`src/rtl/thread_pkg.sv`:
```
`default_nettype none
// ============================================================================
// Module      : thread_pkg
// Description : Shared types, constants and helpers for the per-thread PC
//               bank and fetch scheduler.
//               - tid_t     : thread-id type, wide enough for 16 threads
//               - c_PC_INCR : default sequential PC increment
//               - reset_pc  : reset PC of thread idx (base + idx*stride)
// Revision    : 1.0 - initial release
// ============================================================================
package thread_pkg;

    localparam int unsigned c_MAX_TID_W = 4;
    localparam int unsigned c_PC_INCR   = 4;

    typedef logic [c_MAX_TID_W-1:0] tid_t;

    // Full 64-bit result; the caller truncates to its PC width.
    function automatic logic [63:0] reset_pc(
        input logic [63:0] base,
        input logic [63:0] stride,
        input int unsigned idx
    );
        return base + stride * 64'(idx);
    endfunction

endpackage
`default_nettype wire

```
`src/rtl/rr_thread_arbiter.sv`:
```
`default_nettype none
// ============================================================================
// Module      : rr_thread_arbiter
// Description : Combinational round-robin search. Finds the first set bit of
//               i_mask visiting i_ptr+1, i_ptr+2, ... (wrapping), with i_ptr
//               itself visited last.
// Ports       : i_ptr      - current pointer (must be < NUM_THREADS)
//               i_mask     - candidate mask
//               o_found    - at least one candidate exists
//               o_next_tid - selected thread (i_ptr when nothing is found)
// Revision    : 1.0 - initial release
// ============================================================================
module rr_thread_arbiter #(
    parameter int unsigned NUM_THREADS = 5,
    parameter int unsigned TID_W       = 3
) (
    input  logic [TID_W-1:0]       i_ptr,
    input  logic [NUM_THREADS-1:0] i_mask,
    output logic                   o_found,
    output logic [TID_W-1:0]       o_next_tid
);

    // Every candidate j gets a distance from the pointer in search order
    // (i_ptr+1 -> 0, ..., i_ptr -> NUM_THREADS-1); the smallest active one wins.
    always_comb begin
        int w_best_d;
        int w_d;
        o_found    = 1'b0;
        o_next_tid = i_ptr;
        w_best_d   = int'(NUM_THREADS);
        w_d        = 0;
        for (int j = 0; j < int'(NUM_THREADS); j++) begin
            if (j > int'(i_ptr)) begin
                w_d = j - int'(i_ptr) - 1;
            end else begin
                w_d = j + int'(NUM_THREADS) - int'(i_ptr) - 1;
            end
            if (i_mask[j] && (w_d < w_best_d)) begin
                w_best_d   = w_d;
                o_found    = 1'b1;
                o_next_tid = TID_W'(j);
            end
        end
    end

endmodule
`default_nettype wire

```
`src/rtl/thread_pc_sched.sv`:
```
`default_nettype none
// ============================================================================
// Module      : thread_pc_sched
// Description : Per-hardware-thread PC bank with an integrated round-robin
//               fetch scheduler for a barrel-style multithreaded front end.
//               Optional macro THREAD_PRIO_EN adds a priority override
//               (prio_valid / prio_tid) on the scheduling decision.
// Ports       : clk, reset (sync, active-high), en (advance), clear (flush)
//               wr_en/wr_tid/wr_pc          - PC redirect
//               halt_en/halt_tid            - deactivate a thread
//               resume_en/resume_tid        - activate a thread
//               fetch_valid/fetch_tid/fetch_pc - scheduled thread and its PC
//               active_mask                 - per-thread active bits
// Revision    : 1.0 - initial release
// ============================================================================
module thread_pc_sched
    import thread_pkg::*;
#(
    parameter int unsigned     WIDTH       = 32,
    parameter int unsigned     NUM_THREADS = 5,
    parameter longint unsigned BASE_ADDR   = 0,
    parameter longint unsigned STRIDE      = 400,
    parameter int unsigned     PC_INCR     = c_PC_INCR,
    localparam int unsigned    TID_W       = $clog2(NUM_THREADS)
) (
    input  logic                   clk,
    input  logic                   reset,
    input  logic                   en,
    input  logic                   clear,
    input  logic                   wr_en,
    input  logic [TID_W-1:0]       wr_tid,
    input  logic [WIDTH-1:0]       wr_pc,
    input  logic                   halt_en,
    input  logic [TID_W-1:0]       halt_tid,
    input  logic                   resume_en,
    input  logic [TID_W-1:0]       resume_tid,
    output logic                   fetch_valid,
    output logic [TID_W-1:0]       fetch_tid,
    output logic [WIDTH-1:0]       fetch_pc,
    output logic [NUM_THREADS-1:0] active_mask
`ifdef THREAD_PRIO_EN
    ,
    input  logic                   prio_valid,
    input  logic [TID_W-1:0]       prio_tid
`endif
);

    logic [NUM_THREADS-1:0]            r_active;
    logic [TID_W-1:0]                  r_cur_tid;
    logic                              r_fetch_valid;

    logic                              w_issue;
    logic [NUM_THREADS-1:0]            w_active_nxt;
    logic                              w_cur_active_nxt;
    logic [TID_W-1:0]                  w_arb_ptr;
    logic                              w_found;
    logic [TID_W-1:0]                  w_rr_tid;
    logic [TID_W-1:0]                  w_sched_tid;
    logic [NUM_THREADS-1:0][WIDTH-1:0] w_pc;

    assign w_issue = en && r_fetch_valid;

    // Next-cycle active mask: halt then resume, so resume wins a tie.
    // Out-of-range tids match no bit and are therefore ignored.
    always_comb begin
        w_active_nxt     = r_active;
        w_cur_active_nxt = 1'b0;
        for (int j = 0; j < int'(NUM_THREADS); j++) begin
            if (halt_en && (halt_tid == TID_W'(j))) begin
                w_active_nxt[j] = 1'b0;
            end
            if (resume_en && (resume_tid == TID_W'(j))) begin
                w_active_nxt[j] = 1'b1;
            end
        end
        for (int j = 0; j < int'(NUM_THREADS); j++) begin
            if (r_cur_tid == TID_W'(j)) begin
                w_cur_active_nxt = w_active_nxt[j];
            end
        end
    end

    // On clear the search must start at thread 0; pointing the arbiter at
    // the last thread makes thread 0 the first candidate.
    assign w_arb_ptr = clear ? TID_W'(NUM_THREADS - 1) : r_cur_tid;

    rr_thread_arbiter #(
        .NUM_THREADS (NUM_THREADS),
        .TID_W       (TID_W)
    ) u_arb (
        .i_ptr      (w_arb_ptr),
        .i_mask     (w_active_nxt),
        .o_found    (w_found),
        .o_next_tid (w_rr_tid)
    );

`ifdef THREAD_PRIO_EN
    always_comb begin
        w_sched_tid = w_rr_tid;
        for (int j = 0; j < int'(NUM_THREADS); j++) begin
            if (prio_valid && (prio_tid == TID_W'(j)) && w_active_nxt[j]) begin
                w_sched_tid = prio_tid;
            end
        end
    end
`else
    assign w_sched_tid = w_rr_tid;
`endif

    always_ff @(posedge clk) begin
        if (reset) begin
            r_active      <= '1;
            r_cur_tid     <= '0;
            r_fetch_valid <= 1'b1;
        end else begin
            r_active <= w_active_nxt;
            if (clear) begin
                r_fetch_valid <= w_found;
                r_cur_tid     <= w_found ? w_rr_tid : '0;
            end else if (!r_fetch_valid || w_issue) begin
                // Idle recovery ignores en; a normal issue advances.
                r_fetch_valid <= w_found;
                if (w_found) begin
                    r_cur_tid <= w_sched_tid;
                end
            end else begin
                // Stalled: pointer holds; fetch drops if its thread was halted
                // so the idle path reschedules on the following cycle.
                r_fetch_valid <= w_cur_active_nxt;
            end
        end
    end

    generate
        for (genvar i = 0; i < NUM_THREADS; i++) begin : g_pc
            localparam logic [WIDTH-1:0] c_RST_PC =
                WIDTH'(reset_pc(64'(BASE_ADDR), 64'(STRIDE), i));
            logic [WIDTH-1:0] r_pc;

            always_ff @(posedge clk) begin
                if (reset || clear) begin
                    r_pc <= c_RST_PC;
                end else if (wr_en && (wr_tid == TID_W'(i))) begin
                    r_pc <= wr_pc;
                end else if (w_issue && (r_cur_tid == TID_W'(i))) begin
                    r_pc <= r_pc + WIDTH'(PC_INCR);
                end
            end

            assign w_pc[i] = r_pc;
        end
    endgenerate

    always_comb begin
        fetch_pc = '0;
        for (int j = 0; j < int'(NUM_THREADS); j++) begin
            if (r_cur_tid == TID_W'(j)) begin
                fetch_pc = w_pc[j];
            end
        end
    end

    assign fetch_valid = r_fetch_valid;
    assign fetch_tid   = r_cur_tid;
    assign active_mask = r_active;

endmodule
`default_nettype wire

```
`config.mk`:
```
export PLATFORM = ihp-sg13g2
export DESIGN_NAME = thread_pc_sched
export DESIGN_NICKNAME = d
export VERILOG_FILES = /design/src/rtl/thread_pkg.sv /design/src/rtl/rr_thread_arbiter.sv /design/src/rtl/thread_pc_sched.sv
export SDC_FILE = /design/constraint.sdc
export NUM_CORES = 1
export LEC_CHECK = 0
export BUFFER_PORTS_ARGS = -buffer_cell sg13g2_buf_4
export CAP_MARGIN = 20
export CORE_ASPECT_RATIO = 1.25
export CORE_MARGIN = 25
export CORE_UTILIZATION = 35
export CTS_BUF_LIST = sg13g2_buf_8
export CTS_CLUSTER_SIZE = 7
export DETAILED_ROUTE_END_ITERATION = 16
export GPL_TIMING_DRIVEN = 0
export SLEW_MARGIN = 20
export SYNTH_ARGS = -nofsm -noshare
export SYNTH_HDL_FRONTEND = slang
export SYNTH_SLANG_ARGS = --single-unit
```
`constraint.sdc`:
```
create_clock -name clk -period 2.35 [get_ports clk]
set_input_delay 0.1175 -clock clk [delete_from_list [all_inputs] [get_ports clk]]
set_output_delay 0.1175 -clock clk [all_outputs]
set_load 0.02 [all_outputs]
```
Word level (Yosys, flattened, before mapping)
Index checks and enable logic that the tools add are counted.
{ "totals": {"register_bits": 169, "mem_bits_rw": 0, "output_inout_bits": 41, "latch_bits": 0, "mem_count": 0, "elab_cells": 152, "rom_bits": 0, "input_bits": 48} }
{ "op_classes": {"n_addsub": 23, "div": 0, "mux": 55, "n_reduce_logical": 41, "magnitude_cmp": 9, "bitwise": 0, "shifts": 0, "n_mul": 0, "eq_ne": 16} }
{ "ops": {"columns": ["op", "n"], "rows": [
  ["$mux W32", 23],
  ["$sub A32 B2 Y32 const B", 9],
  ["$add A32 B3 Y32 const B", 5],
  ["$lt A32 B32 Y1", 4],
  ["$lt A32 B4 Y1 const B", 1],
  ["$mux W3", 10],
  ["$logic_and A1 B1 Y1", 26],
  ["$eq A3 B2 Y1 const B", 8],
  ["$mux W1", 22],
  ["$sub A3 B3 Y4 const A", 4],
  ["$reduce_bool A2 Y1", 7],
  ["$eq A3 B1 Y1 const B", 4],
  ["$eq A3 B3 Y1 const B", 4],
  ["$logic_not A3 Y1", 4],
  ["$sub A4 B3 Y5 const A", 2],
  ["$sub A2 B3 Y4 const A", 2],
  ["$gt A2 B3 Y1 const A", 2],
  ["$sub A1 B3 Y4 const A", 1],
  ["$gt A1 B3 Y1 const A", 1],
  ["$gt A3 B3 Y1 const A", 1],
  ["$logic_or A1 B1 Y1", 2],
  ["$reduce_and A2 Y1", 1],
  ["$logic_not A1 Y1", 1]
]} }

Longest topological paths before layout
Gate-level depths: netlist of run 1.
{ "logic_depth": {"word_depth": 21, "ltp_mapped": 15, "depth_no_buf": 11} }

By module
A second synthesis of run 1 with hierarchy kept.
{ "hier_totals": {"cells_unflattened": 1534, "area_unflattened_um2": 22112.8} }
{ "modules_own_cells": {"columns": ["module", "n_inst", "area_each_um2", "seq_area_each_um2", "cells_per_inst"], "rows": [
  ["thread_pc_sched", 1, 21287.4, 8279.1, 1449],
  ["rr_thread_arbiter", 1, 825.4, 0.0, 85]
]} }

Worst setup path before layout of run 1
Ideal clock, no wire load.
{ "synth_path": {"path_type": "reg2reg", "from": "register r_fetch_valid (netlist: fetch_valid)", "to": "register g_pc[3].r_pc[31]", "path_buffers": 3, "t_required_ns": 2.228, "stages_incl_launch_ff": 15, "t_arrival_ns": 2.208, "synth_period_minus_slack_ns": 2.329, "setup_time_ns": 0.122, "slack_ns": 0.021, "path_cell_list": "dfrbpq_1 nand3b_1 buf_4 nor4_2 nand4_1 buf_4 nor4_2 and4_1 and4_2 nand4_1 buf_4 nor4_2 nand3_1 xor2_1 a21oi_2"} }
{ "synth_between": {"elab_chain_len": 3} }
{ "synth_lines": {"columns": ["element", "line", "rtl"], "rows": [
  ["from (decl)", "thread_pc_sched.sv:50", "logic r_fetch_valid;"],
  ["from (signal assigned)", "thread_pc_sched.sv:118", "r_fetch_valid <= w_found;"],
  ["from (signal assigned)", "thread_pc_sched.sv:122", "r_fetch_valid <= w_found;"],
  ["from (signal assigned)", "thread_pc_sched.sv:129", "r_fetch_valid <= w_cur_active_nxt;"],
  ["$logic_and A1 B1 Y1", "thread_pc_sched.sv:61", "assign w_issue = en && r_fetch_valid;"],
  ["$logic_and A1 B1 Y1", "thread_pc_sched.sv:145", "end else if (w_issue && (r_cur_tid == TID_W'(i))) begin"],
  ["$reduce_bool A2 Y1 (no line)", null, null],
  ["to (signal assigned)", "thread_pc_sched.sv:142", "r_pc <= c_RST_PC;"],
  ["to (signal assigned)", "thread_pc_sched.sv:144", "r_pc <= wr_pc;"],
  ["to (signal assigned)", "thread_pc_sched.sv:146", "r_pc <= r_pc + WIDTH'(PC_INCR);"],
  ["to (decl)", "thread_pc_sched.sv:138", "logic [WIDTH-1:0] r_pc;"]
]} }
No other way between the ends.
A chain may end at the register's enable or synchronous reset.

Worst setup path after layout of run 1
{ "layout_path": {"from": "register r_cur_tid[2] (netlist: fetch_tid[2])", "to": "register g_pc[3].r_pc[31]"} }
{ "layout_between": {"elab_chain_len": 3} }
{ "layout_lines": {"columns": ["element", "line", "rtl"], "rows": [
  ["from (decl)", "thread_pc_sched.sv:49", "logic [TID_W-1:0] r_cur_tid;"],
  ["from (signal assigned)", "thread_pc_sched.sv:119", "r_cur_tid <= w_found ? w_rr_tid : '0;"],
  ["from (signal assigned)", "thread_pc_sched.sv:124", "r_cur_tid <= w_sched_tid;"],
  ["$eq A3 B2 Y1", "thread_pc_sched.sv:145", null],
  ["$logic_and A1 B1 Y1", "thread_pc_sched.sv:145", null],
  ["$reduce_bool A2 Y1 (no line)", null, null]
]} }
No other way between the ends.

==> flow_metrics.tcl, run 1 <==
set metrics [dict create \
    status "complete, but fails checks" \
    violations "max-fanout violations" \
    wl_per_cell_um 31.16 \
    fin_crit_sh 0.9886 \
    hold_class "in -> reg" \
    syn_to_final_growth_pct 25.04 \
    synth_largest_area_cell "dfrbpq_1" \
    cts_made_buffers 49 \
    start_util 0.3567 \
    crit_type "reg -> reg" \
    clkTransAtPathRegs_ns 0.03 \
    rsz0062_at_grt "true" \
    grt_pass1_wl_mm 86.39 \
    fin_area_um2 25970 \
    cts_max_level 5 \
    end_kind "flop" \
    setup_viol 0 \
    setup_ws_ns 0.02681 \
    post-place-ws_ns -0.7218 \
    worstPathMaxFanout 3 \
    holdPathStages 3 \
    seq_area_frac_synth 0.3987 \
    remaining_drc_errors 0 \
    synth.cells.most_frequent "nor2_1, dfrbpq_1, nand2_1, buf_1, nor3_1" \
    synth_top_area_frac 0.3987 \
    drv_cap 0 \
    r2r_cells 14 \
    maxSlewViolCount 0 \
    avgSynthCellArea_um2 14.14 \
    fin_skew_ns 0.006450 \
    first_global_vias 11196 \
    ir_drop_mv 8.069 \
    netlist_top_cells_area "dfrbpq_1, nor2_1, xnor2_1, xor2_1, nor3_1" \
    rows 71 \
    min_period_ns 2.323 \
    synthCells 1469 \
    placed_area_um2 23790 \
    crit_arrival_ns 2.51 \
    fmax_mhz 430.4 \
    antenna_found_initial 0 \
    drive_above_1_share 0.1182 \
    synth-seq-cells 169 \
    nets 1979 \
    core-area_um2 58230 \
    clk_latency_ns 0.31 \
    grt.total_usage 0.08942 \
    final-hold-violation-count 0 \
    cts_sinks 169 \
    die-area_um2 86350 \
    min_to "g_pc[4].r_pc[22]" \
    tritoncts "done" \
    drv_fanout 1 \
    synth_most_common_cell "nor2_1" \
    cts_root_buf "buf_8" \
    portBuffers 85 \
    antennaDiodeCount 0 \
    io_pins 89 \
    r2r-start "fetch_tid[2]" \
    cp-startpoint "fetch_tid[2]" \
    tapCellCount 0 \
    synth-main-ff-cell "dfrbpq_1" \
    synthesis.area_um2 20770 \
    hold_path.startpoint "wr_pc[22]" \
    r2r-end "g_pc[3].r_pc[31]" \
    rrSetupSlack_ns 0.03 \
    clock_path_buffers 3 \
    dp.final_hpwl_mm 47.61 \
    p_leak_nw 2121 \
    finalWirelength_mm 60.38 \
    drt_iter0_drc 954 \
    yosys_warnings 1 \
    fp.dieW_um 267.9 \
    grt_start_max_net_pins 17 \
    route.vias.total 12028 \
    worst_pin_slew_ns 0.4189 \
    required_ns 2.54 \
    start_kind "flop" \
    p_per_area_nw_per_um2 277.9 \
    timing.hold.ws_ns 0.02616 \
    vias_per_cell 6.206 \
    die_h_um 322.3 \
    overflow 0 \
    relSlewSlack 0.8329 \
    drt_first_pass_iters 5 \
    ys_types 32 \
    place.gp.congestion 0.5046 \
    antenna_left 0 \
]
-- report_power, final --
part           internal (mW)  switching, mW
combinational          0.298          0.505
clock                   1.54          0.938
sequential              3.91         0.0268
total                   5.74           1.47
-- area by class of cell --
type,count,area (um^2)
Tie cell,169,1227
Multi-Input combinational cell,1140,11450
Clock buffer,49,1156
Buffer,115,930.8
Fill cell,3661,32260
Sequential cell,169,8286
Clock inverter,9,48.99
Timing Repair Buffer,253,2680
Inverter,34,190.5
-- sequential cells by signal, indices dropped and copies added, names as in the netlist --
name and cells:
active_mask 5, fetch_tid 3, fetch_valid 1, g_pc.r_pc 160
-- critical path: stages, from the launching register on --
cell and delay (ns):
dfrbpq_2 0.19, nand3b_1 0.15, buf_2 0.14, nor4_2 0.19
nand4_1 0.16, buf_4 0.11, nor4_2 0.13, and4_1 0.21
and4_2 0.18, nand4_1 0.10, buf_4 0.10, nor4_2 0.22
nand3_1 0.14, xor2_1 0.13, a21oi_2 0.06
-- worst max-delay path by stage --
stage	endpoint	slack (ns)	depth (start not counted)
floorplan	g_pc[3].r_pc[31]	0.02	14
global placement	g_pc[1].r_pc[31]	-0.34	13
detailed placement	g_pc[1].r_pc[31]	-0.72	16
CTS	g_pc[3].r_pc[31]	-0.05	15
global route	g_pc[2].r_pc[31]	-0.15	15
finish	g_pc[3].r_pc[31]	0.03	14
-- through the flow --
stage | utilization | std cells | TNS, ns | total power [mW]
floorplan | - | 1637 | 0 | 4.358
global placement | 0.3988 | 1722 | -6.182 | 4.653
detailed placement | 0.4086 | 1801 | -24.78 | 4.702
CTS | 0.4407 | 1911 | -0.08674 | 7.187
global route | 0.4460 | 1938 | -1.235 | 7.413
finish | 0.4460 | 1938 | 0 | 7.217
-- routing by layer --
| layer | vias up | GRT usage | wire (um) |
|---|---|---|---|
| Metal5 | - | 0 | 72 |
| Metal4 | 12 | 0.007043 | 5011 |
| Metal3 | 575 | 0.1289 | 24300 |
| Metal2 | 5560 | 0.2341 | 31000 |
| Metal1 | 5881 | - | - |
-- cells by family (layout without fill, tap and decap cells) --
group / count (synthesis) / in the layout / synth area share
simple gates: 707 / 707 / 0.2907
compound gates: 249 / 249 / 0.1177
flops: 169 / 169 / 0.3987
buf+inv: 159 / 460 / 0.05575
xor+xnor: 137 / 137 / 0.09576
mux: 47 / 47 / 0.04107
other cells: 1 / 169 / 0.0003495
-- what timing repair did --
| action | CTS | global route |
|---|---|---|
| resized for setup | 55 | 41 |
| hold buffers | 6 | 2 |
| endpoints found under the setup margin | 105 | 63 |
| endpoints found under the hold margin | 12 | 2 |
| gates cloned | 0 | 0 |
| setup buffers | 50 | 39 |
| pin swaps | 35 | 38 |
-- placed cells by master, fill, tap and decap left out, drive strengths merged, types with 29 or more instances in the layout --
master	n
or2	29
inv	43
mux2	47
and2	31
nand3	51
nand2	120
a21oi	74
o21ai	103
xor2	67
tiehi	169
dfrbpq	169
nand4	32
buf	409
nor3	104
a22oi	52
xnor2	70
nor2	269
Power figures use the tool's default switching activity.
==> run 2: changes to the inputs <==
--- a/config.mk
+++ b/config.mk
@@ -14,7 +14,9 @@
 export CTS_CLUSTER_SIZE = 7
 export DETAILED_ROUTE_END_ITERATION = 16
 export GPL_TIMING_DRIVEN = 0
+export SETUP_SLACK_MARGIN = 0.5
 export SLEW_MARGIN = 20
 export SYNTH_ARGS = -nofsm -noshare
 export SYNTH_HDL_FRONTEND = slang
+export SYNTH_HIERARCHICAL = 1
 export SYNTH_SLANG_ARGS = --single-unit
==> run 2 against run 1 <==
- the run still ends with max-fanout violations unresolved
- critical path depth is 6 higher
- cell count is 3.7% higher
- power is 2.4% higher
- sequential share of layout area is 2.5 points lower
- register-to-register slack better by 0.06 ns
- synthesized area is 6.5% higher
- via count is 12% higher
- setup slack better by 0.064 ns
- global-route usage is 0.78 points higher
- synthesized cell count is 4.4% higher
==> flow_metrics.tcl, run 2 <==
set metrics [dict create \
    setup_viol 0 \
    crit_arrival_ns 2.45 \
    power.total_mw 7.392 \
    wl_per_cell_um 34.58 \
    grt_pass1_wl_mm 97.66 \
    portBuffers 87 \
    fin_setup_tns_ns 0 \
    dp_cells 1893 \
    grt.total_usage 0.09725 \
    drt_iter0_drc 1191 \
    io_pins 89 \
    place.gp.congestion 0.5390 \
    min_period_ns 2.259 \
    crit_type "reg -> reg" \
    route.vias.total 13465 \
    cpMaxStageDelayCell "dfrbpq_2" \
    tritoncts "done" \
    yosys_warnings 4 \
    synth.cells.most_frequent "o21ai_1, dfrbpq_1, a21oi_1, nand2_1" \
    synthCells 1534 \
    remaining_drc_errors 0 \
    cts_root_buf "buf_8" \
    post-place-ws_ns -0.3195 \
    synth_largest_area_cell "dfrbpq_1" \
    clock_path_buffers 3 \
    routedLengthmetal2_mm 34.50 \
    hold_class "in -> reg" \
    synthesis.area_um2 22110 \
    ir_drop_mv 6.422 \
    fmax_mhz 442.6 \
    clkTransAtPathRegs_ns 0.03 \
    fin_crit_sh 0.9614 \
    end_kind "flop" \
    synth-main-ff-cell "dfrbpq_1" \
    layout.cells.non_filler 2009 \
    rsz0062_at_grt "true" \
    cts_sinks 169 \
    seq_area_frac_synth 0.3744 \
    start_kind "flop" \
    fin_area_um2 28200 \
    top_layer "Metal5" \
    netlist_top_cells_area "dfrbpq_1, o21ai_1, mux2_1, a21oi_1, xor2_1" \
    metal3_length_mm 26.52 \
    start_util 0.3575 \
    crit_chain "buf_8, buf_16, buf_16, buf_16, buf_16, or2_1, buf_8, buf_16, or2_1, o21ai_1, o21ai_1, o21ai_1, a221oi_1, or3_1, buf_2, nor2_2, o21ai_1, buf_1, o21ai_1, nand3_1" \
    dp.final_hpwl_mm 56.12 \
    synth_top_area_frac 0.3744 \
    metal4_wirelength_mm 8.276 \
    violations "max-fanout violations" \
    antenna_left 0 \
    core-area_um2 61850 \
    syn_to_final_growth_pct 27.54 \
    synth_most_common_cell "o21ai_1" \
    grt_start_max_net_pins 17 \
    cts_max_level 5 \
    overflow 0 \
    final_cell_mix "o21ai_1, buf_1, tiehi, dfrbpq_1, a21oi_1" \
    rows 73 \
    final-hold-violation-count 0 \
    nets 2050 \
    p_leak_nw 2258 \
    drive_above_1_share 0.1439 \
    required_ns 2.54 \
    status "complete, but fails checks" \
    finalWirelength_mm 69.48 \
    cts_made_buffers 49 \
    timing.hold.ws_ns 0.02941 \
    clk_latency_ns 0.33 \
    final_common_cell "o21ai_1" \
    worst_pin_slew_ns 1.035 \
    max_stage_delay_ns 0.19 \
    drv_cap 0 \
    top_register "g_pc.r_pc" \
    worstPathMaxFanout 6 \
    antenna_found_initial 0 \
    fin_skew_ns 0.01311 \
    cp_top_family "buffers and inverters" \
    antennaDiodeCount 0 \
    placed_area_um2 25380 \
    relSlewSlack 0.5873 \
    first_global_vias 12349 \
    crit_buf_inv 9 \
    drv_fanout 1 \
    p_per_area_nw_per_um2 262.1 \
    ys_types 37 \
    drt_first_pass_iters 5 \
    vias_per_cell 6.702 \
    fp.dieW_um 274.8 \
    largest_reg_flops 160 \
    synth-seq-cells 169 \
    die_h_um 331.0 \
    tapCellCount 0 \
    setup_ws_ns 0.09075 \
    die-area_um2 90980 \
    maxSlewViolCount 0 \
    avgSynthCellArea_um2 14.42 \
    final_core_utilization 0.4560 \
]
## run 2: where the power goes
part / switching (mW) / total, mW / internal (mW)
clock: 0.924 / 2.46 / 1.54
combinational: 0.550 / 0.992 / 0.442
sequential: 0.0287 / 3.94 / 3.91
total: 1.50 / 7.39 / 5.89
## run 2: final timing paths
kind / to / slack [ns] / startpoint / cells after the start
min: g_pc[3].r_pc[28] / 0.03 / wr_pc[28] / 3
min reg2reg: g_pc[2].r_pc[1] / 0.30 / g_pc[2].r_pc[1] / 2
max reg2reg: fetch_valid / 0.09 / fetch_tid[2] / 20
max: fetch_valid / 0.09 / fetch_tid[2] / 20
## run 2: final cells by class
class / instances / area, um^2
clock buffer: 49 / 1156
sequential: 169 / 8285
fill: 3782 / 33650
clock inverter: 9 / 48.99
multi-input combinational: 1176 / 12390
buffer: 149 / 1731
tie: 169 / 1227
timing repair buffer: 249 / 3159
inverter: 39 / 214.1
## run 2: worst register-to-register path, delay by kind of cell (launching register included)
family,cells,stage delay (ns)
AND/OR/NAND/NOR,5,0.54
buffers and inverters,9,0.72
AO/OA/AOI/OAI,6,0.67
flip-flops,1,0.19
## run 2: timing repair
item                       in CTS  in global routing
gates resized for setup        99                 68
setup endpoints to repair      76                 80
hold buffers                    8                  3
pin swaps                      33                 22
setup buffers                  36                 11
hold endpoints to repair       24                  3
## run 2: cells by family (layout without fill, tap and decap cells)
group,after synthesis,in the layout,share of synthesized area
AOI/OAI and AO/OA,359,359,0.1523
buffers and inverters,188,495,0.07417
DFF,169,169,0.3744
and+or+nand+nor,635,635,0.2678
other,1,169,0.0003282
muxes,70,70,0.05744
xor gates and xnor gates,112,112,0.07352
## run 2: per-layer routing
| metal | up-vias | track usage |
|---|---|---|
| Metal4 | 27 | 0.02053 |
| Metal3 | 816 | 0.1333 |
| Metal2 | 6272 | 0.2507 |
| Metal1 | 6350 | - |
| Metal5 | - | 0 |
==> run 3: changes to the inputs <==
--- a/config.mk
+++ b/config.mk
@@ -14,6 +14,7 @@
 export CTS_CLUSTER_SIZE = 7
 export DETAILED_ROUTE_END_ITERATION = 16
 export GPL_TIMING_DRIVEN = 0
+export PLACE_DENSITY = 0.59
 export SETUP_SLACK_MARGIN = 0.5
 export SLEW_MARGIN = 20
 export SYNTH_ARGS = -nofsm -noshare
==> run 3 against run 2 <==
- the flow still finishes with violations (max-fanout violations)
- utilization up 0.41 points
- sequential power about the same
- sequential share of layout area down 0.26 points
- register-to-register slack better by 0.11 ns
- largest cell class unchanged
- highest routed layer unchanged
==> flow_metrics.tcl, run 3 (same netlist as run 2, synthesis figures left out) <==
set metrics [dict create \
    place.gp.congestion 0.5126 \
    route.vias.total 13335 \
    largest_reg_flops 160 \
    setup_viol 0 \
    end_kind "flop" \
    fmax_mhz 465.2 \
    core-area_um2 61850 \
    die_h_um 331.0 \
    ir_drop_mv 3.821 \
    crit_arrival_ns 2.34 \
    holdPathStages 3 \
    required_ns 2.54 \
    clock_path_buffers 3 \
    drive_above_1_share 0.1444 \
    drt_iter0_drc 1268 \
    first_global_vias 12567 \
    min_period_ns 2.150 \
    fp.dieW_um 274.8 \
    syn_to_final_growth_pct 28.70 \
    antennaDiodeCount 0 \
    grt_pass1_wl_mm 99.45 \
    r2r-start "fetch_tid[2]" \
    cts_root_buf "buf_8" \
    clk_latency_ns 0.33 \
    violations "max-fanout violations" \
    io_pins 89 \
    die-area_um2 90980 \
    tapCellCount 0 \
    min_to "g_pc[2].r_pc[14]" \
    rrSetupSlack_ns 0.20 \
    worst_pin_slew_ns 0.9684 \
    grt.total_usage 0.09942 \
    r2r-end "fetch_tid[2]" \
    grt_start_max_net_pins 17 \
    fin_skew_ns 0.01280 \
    rsz0062_at_grt "true" \
    p_per_area_nw_per_um2 262.0 \
    antenna_left 0 \
    crit_type "reg -> reg" \
    top_register "g_pc.r_pc" \
    overflow 0 \
    tritoncts "done" \
    relSlewSlack 0.6138 \
    metal3_length_mm 28.06 \
    worstPathMaxFanout 4 \
    status "complete, but fails checks" \
    final-hold-violation-count 0 \
    finalWirelength_mm 70.33 \
    drt_first_pass_iters 5 \
    fin_crit_sh 0.9147 \
    remaining_drc_errors 0 \
    vias_per_cell 6.595 \
    final_common_cell "o21ai_1" \
    dp.final_hpwl_mm 56.98 \
    nets 2062 \
    maxSlewViolCount 0 \
    start_kind "flop" \
    hold_path.startpoint "wr_pc[14]" \
    final_core_utilization 0.4601 \
    power.total_mw 7.457 \
    r2r_cells 19 \
    drv_cap 0 \
    clkTransAtPathRegs_ns 0.03 \
    drv_fanout 1 \
    hold_class "in -> reg" \
    metal4_wirelength_mm 7.285 \
    rows 73 \
    routedLengthmetal2_mm 34.71 \
    start_util 0.3575 \
    cts_sinks 169 \
    p_leak_nw 2248 \
    final_cell_mix "o21ai_1, buf_1, tiehi, dfrbpq_1, a21oi_1" \
    wl_per_cell_um 34.78 \
    cts_made_buffers 49 \
    portBuffers 87 \
    cts_max_level 5 \
    antenna_found_initial 0 \
]
run 3: how the worst max path moves through the flow:
stage	slack, ns	cells after the start	startpoint	endpoint
floorplan	0.50	16	fetch_tid[2]	fetch_valid
global placement	0.08	16	fetch_tid[0]	fetch_valid
detailed placement	-0.24	19	fetch_tid[2]	fetch_valid
CTS	0.22	19	fetch_tid[2]	fetch_valid
global route	0.09	21	fetch_tid[2]	fetch_valid
finish	0.20	19	fetch_tid[2]	fetch_tid[2]
run 3: layer usage:
metal   GRT usage  share of wire
Metal2     0.2518           0.49
Metal3     0.1432           0.40
Metal4    0.01669           0.10
Metal5          0         0.0039
run 3: per-stage QoR:
step | TNS [ns] | worst slack, ns | std cells | cell area, um^2 | hold slack [ns]
after floorplan | 0 | 0.5032 | 1702 | 23360 | 0.2233
after detailed placement | -2.152 | -0.2362 | 1893 | 25380 | 0.2927
after CTS | 0 | 0.2165 | 2007 | 27870 | 0.003370
after global placement | 0 | 0.08155 | 1789 | 24630 | 0.2898
after global routing | 0 | 0.09100 | 2022 | 28460 | 0.003612
final | 0 | 0.2004 | 2022 | 28460 | 0.03145
run 3: what timing repair did:
item                                    CTS  global route
cloned                                    0             0
pin swaps                                27            33
hold endpoints to repair                 50             0
hold buffers                             25             0
resized for setup                       110            59
setup buffers                            30            15
endpoints found under the setup margin   78            78
run 3: cell type report:
type | count | area [um^2]
tie | 169 | 1227
buffer | 149 | 1793
clock buffer | 49 | 1156
sequential | 169 | 8285
clock inverter | 10 | 54.43
inverter | 39 | 214.1
multi-input combinational | 1176 | 12360
timing repair buffer | 261 | 3377
fill | 3759 | 33390
run 3: power by group:
part	internal (mW)	total, mW	switching (mW)
clock	1.54	2.50	0.957
combinational	0.465	1.02	0.557
sequential	3.91	3.94	0.0285
run 3: worst max-delay path, stage by stage, from the launching register on:
cell	delay, ns
dfrbpq_2	0.19
buf_8	0.08
buf_16	0.07
buf_16	0.07
buf_16	0.07
buf_16	0.07
or2_1	0.12
buf_8	0.09
buf_16	0.07
or2_1	0.10
o21ai_1	0.11
buf_1	0.10
nor2_1	0.04
or3_1	0.15
a221oi_1	0.17
or3_1	0.16
buf_2	0.10
nor2b_2	0.12
a22oi_1	0.07
nor2_1	0.07
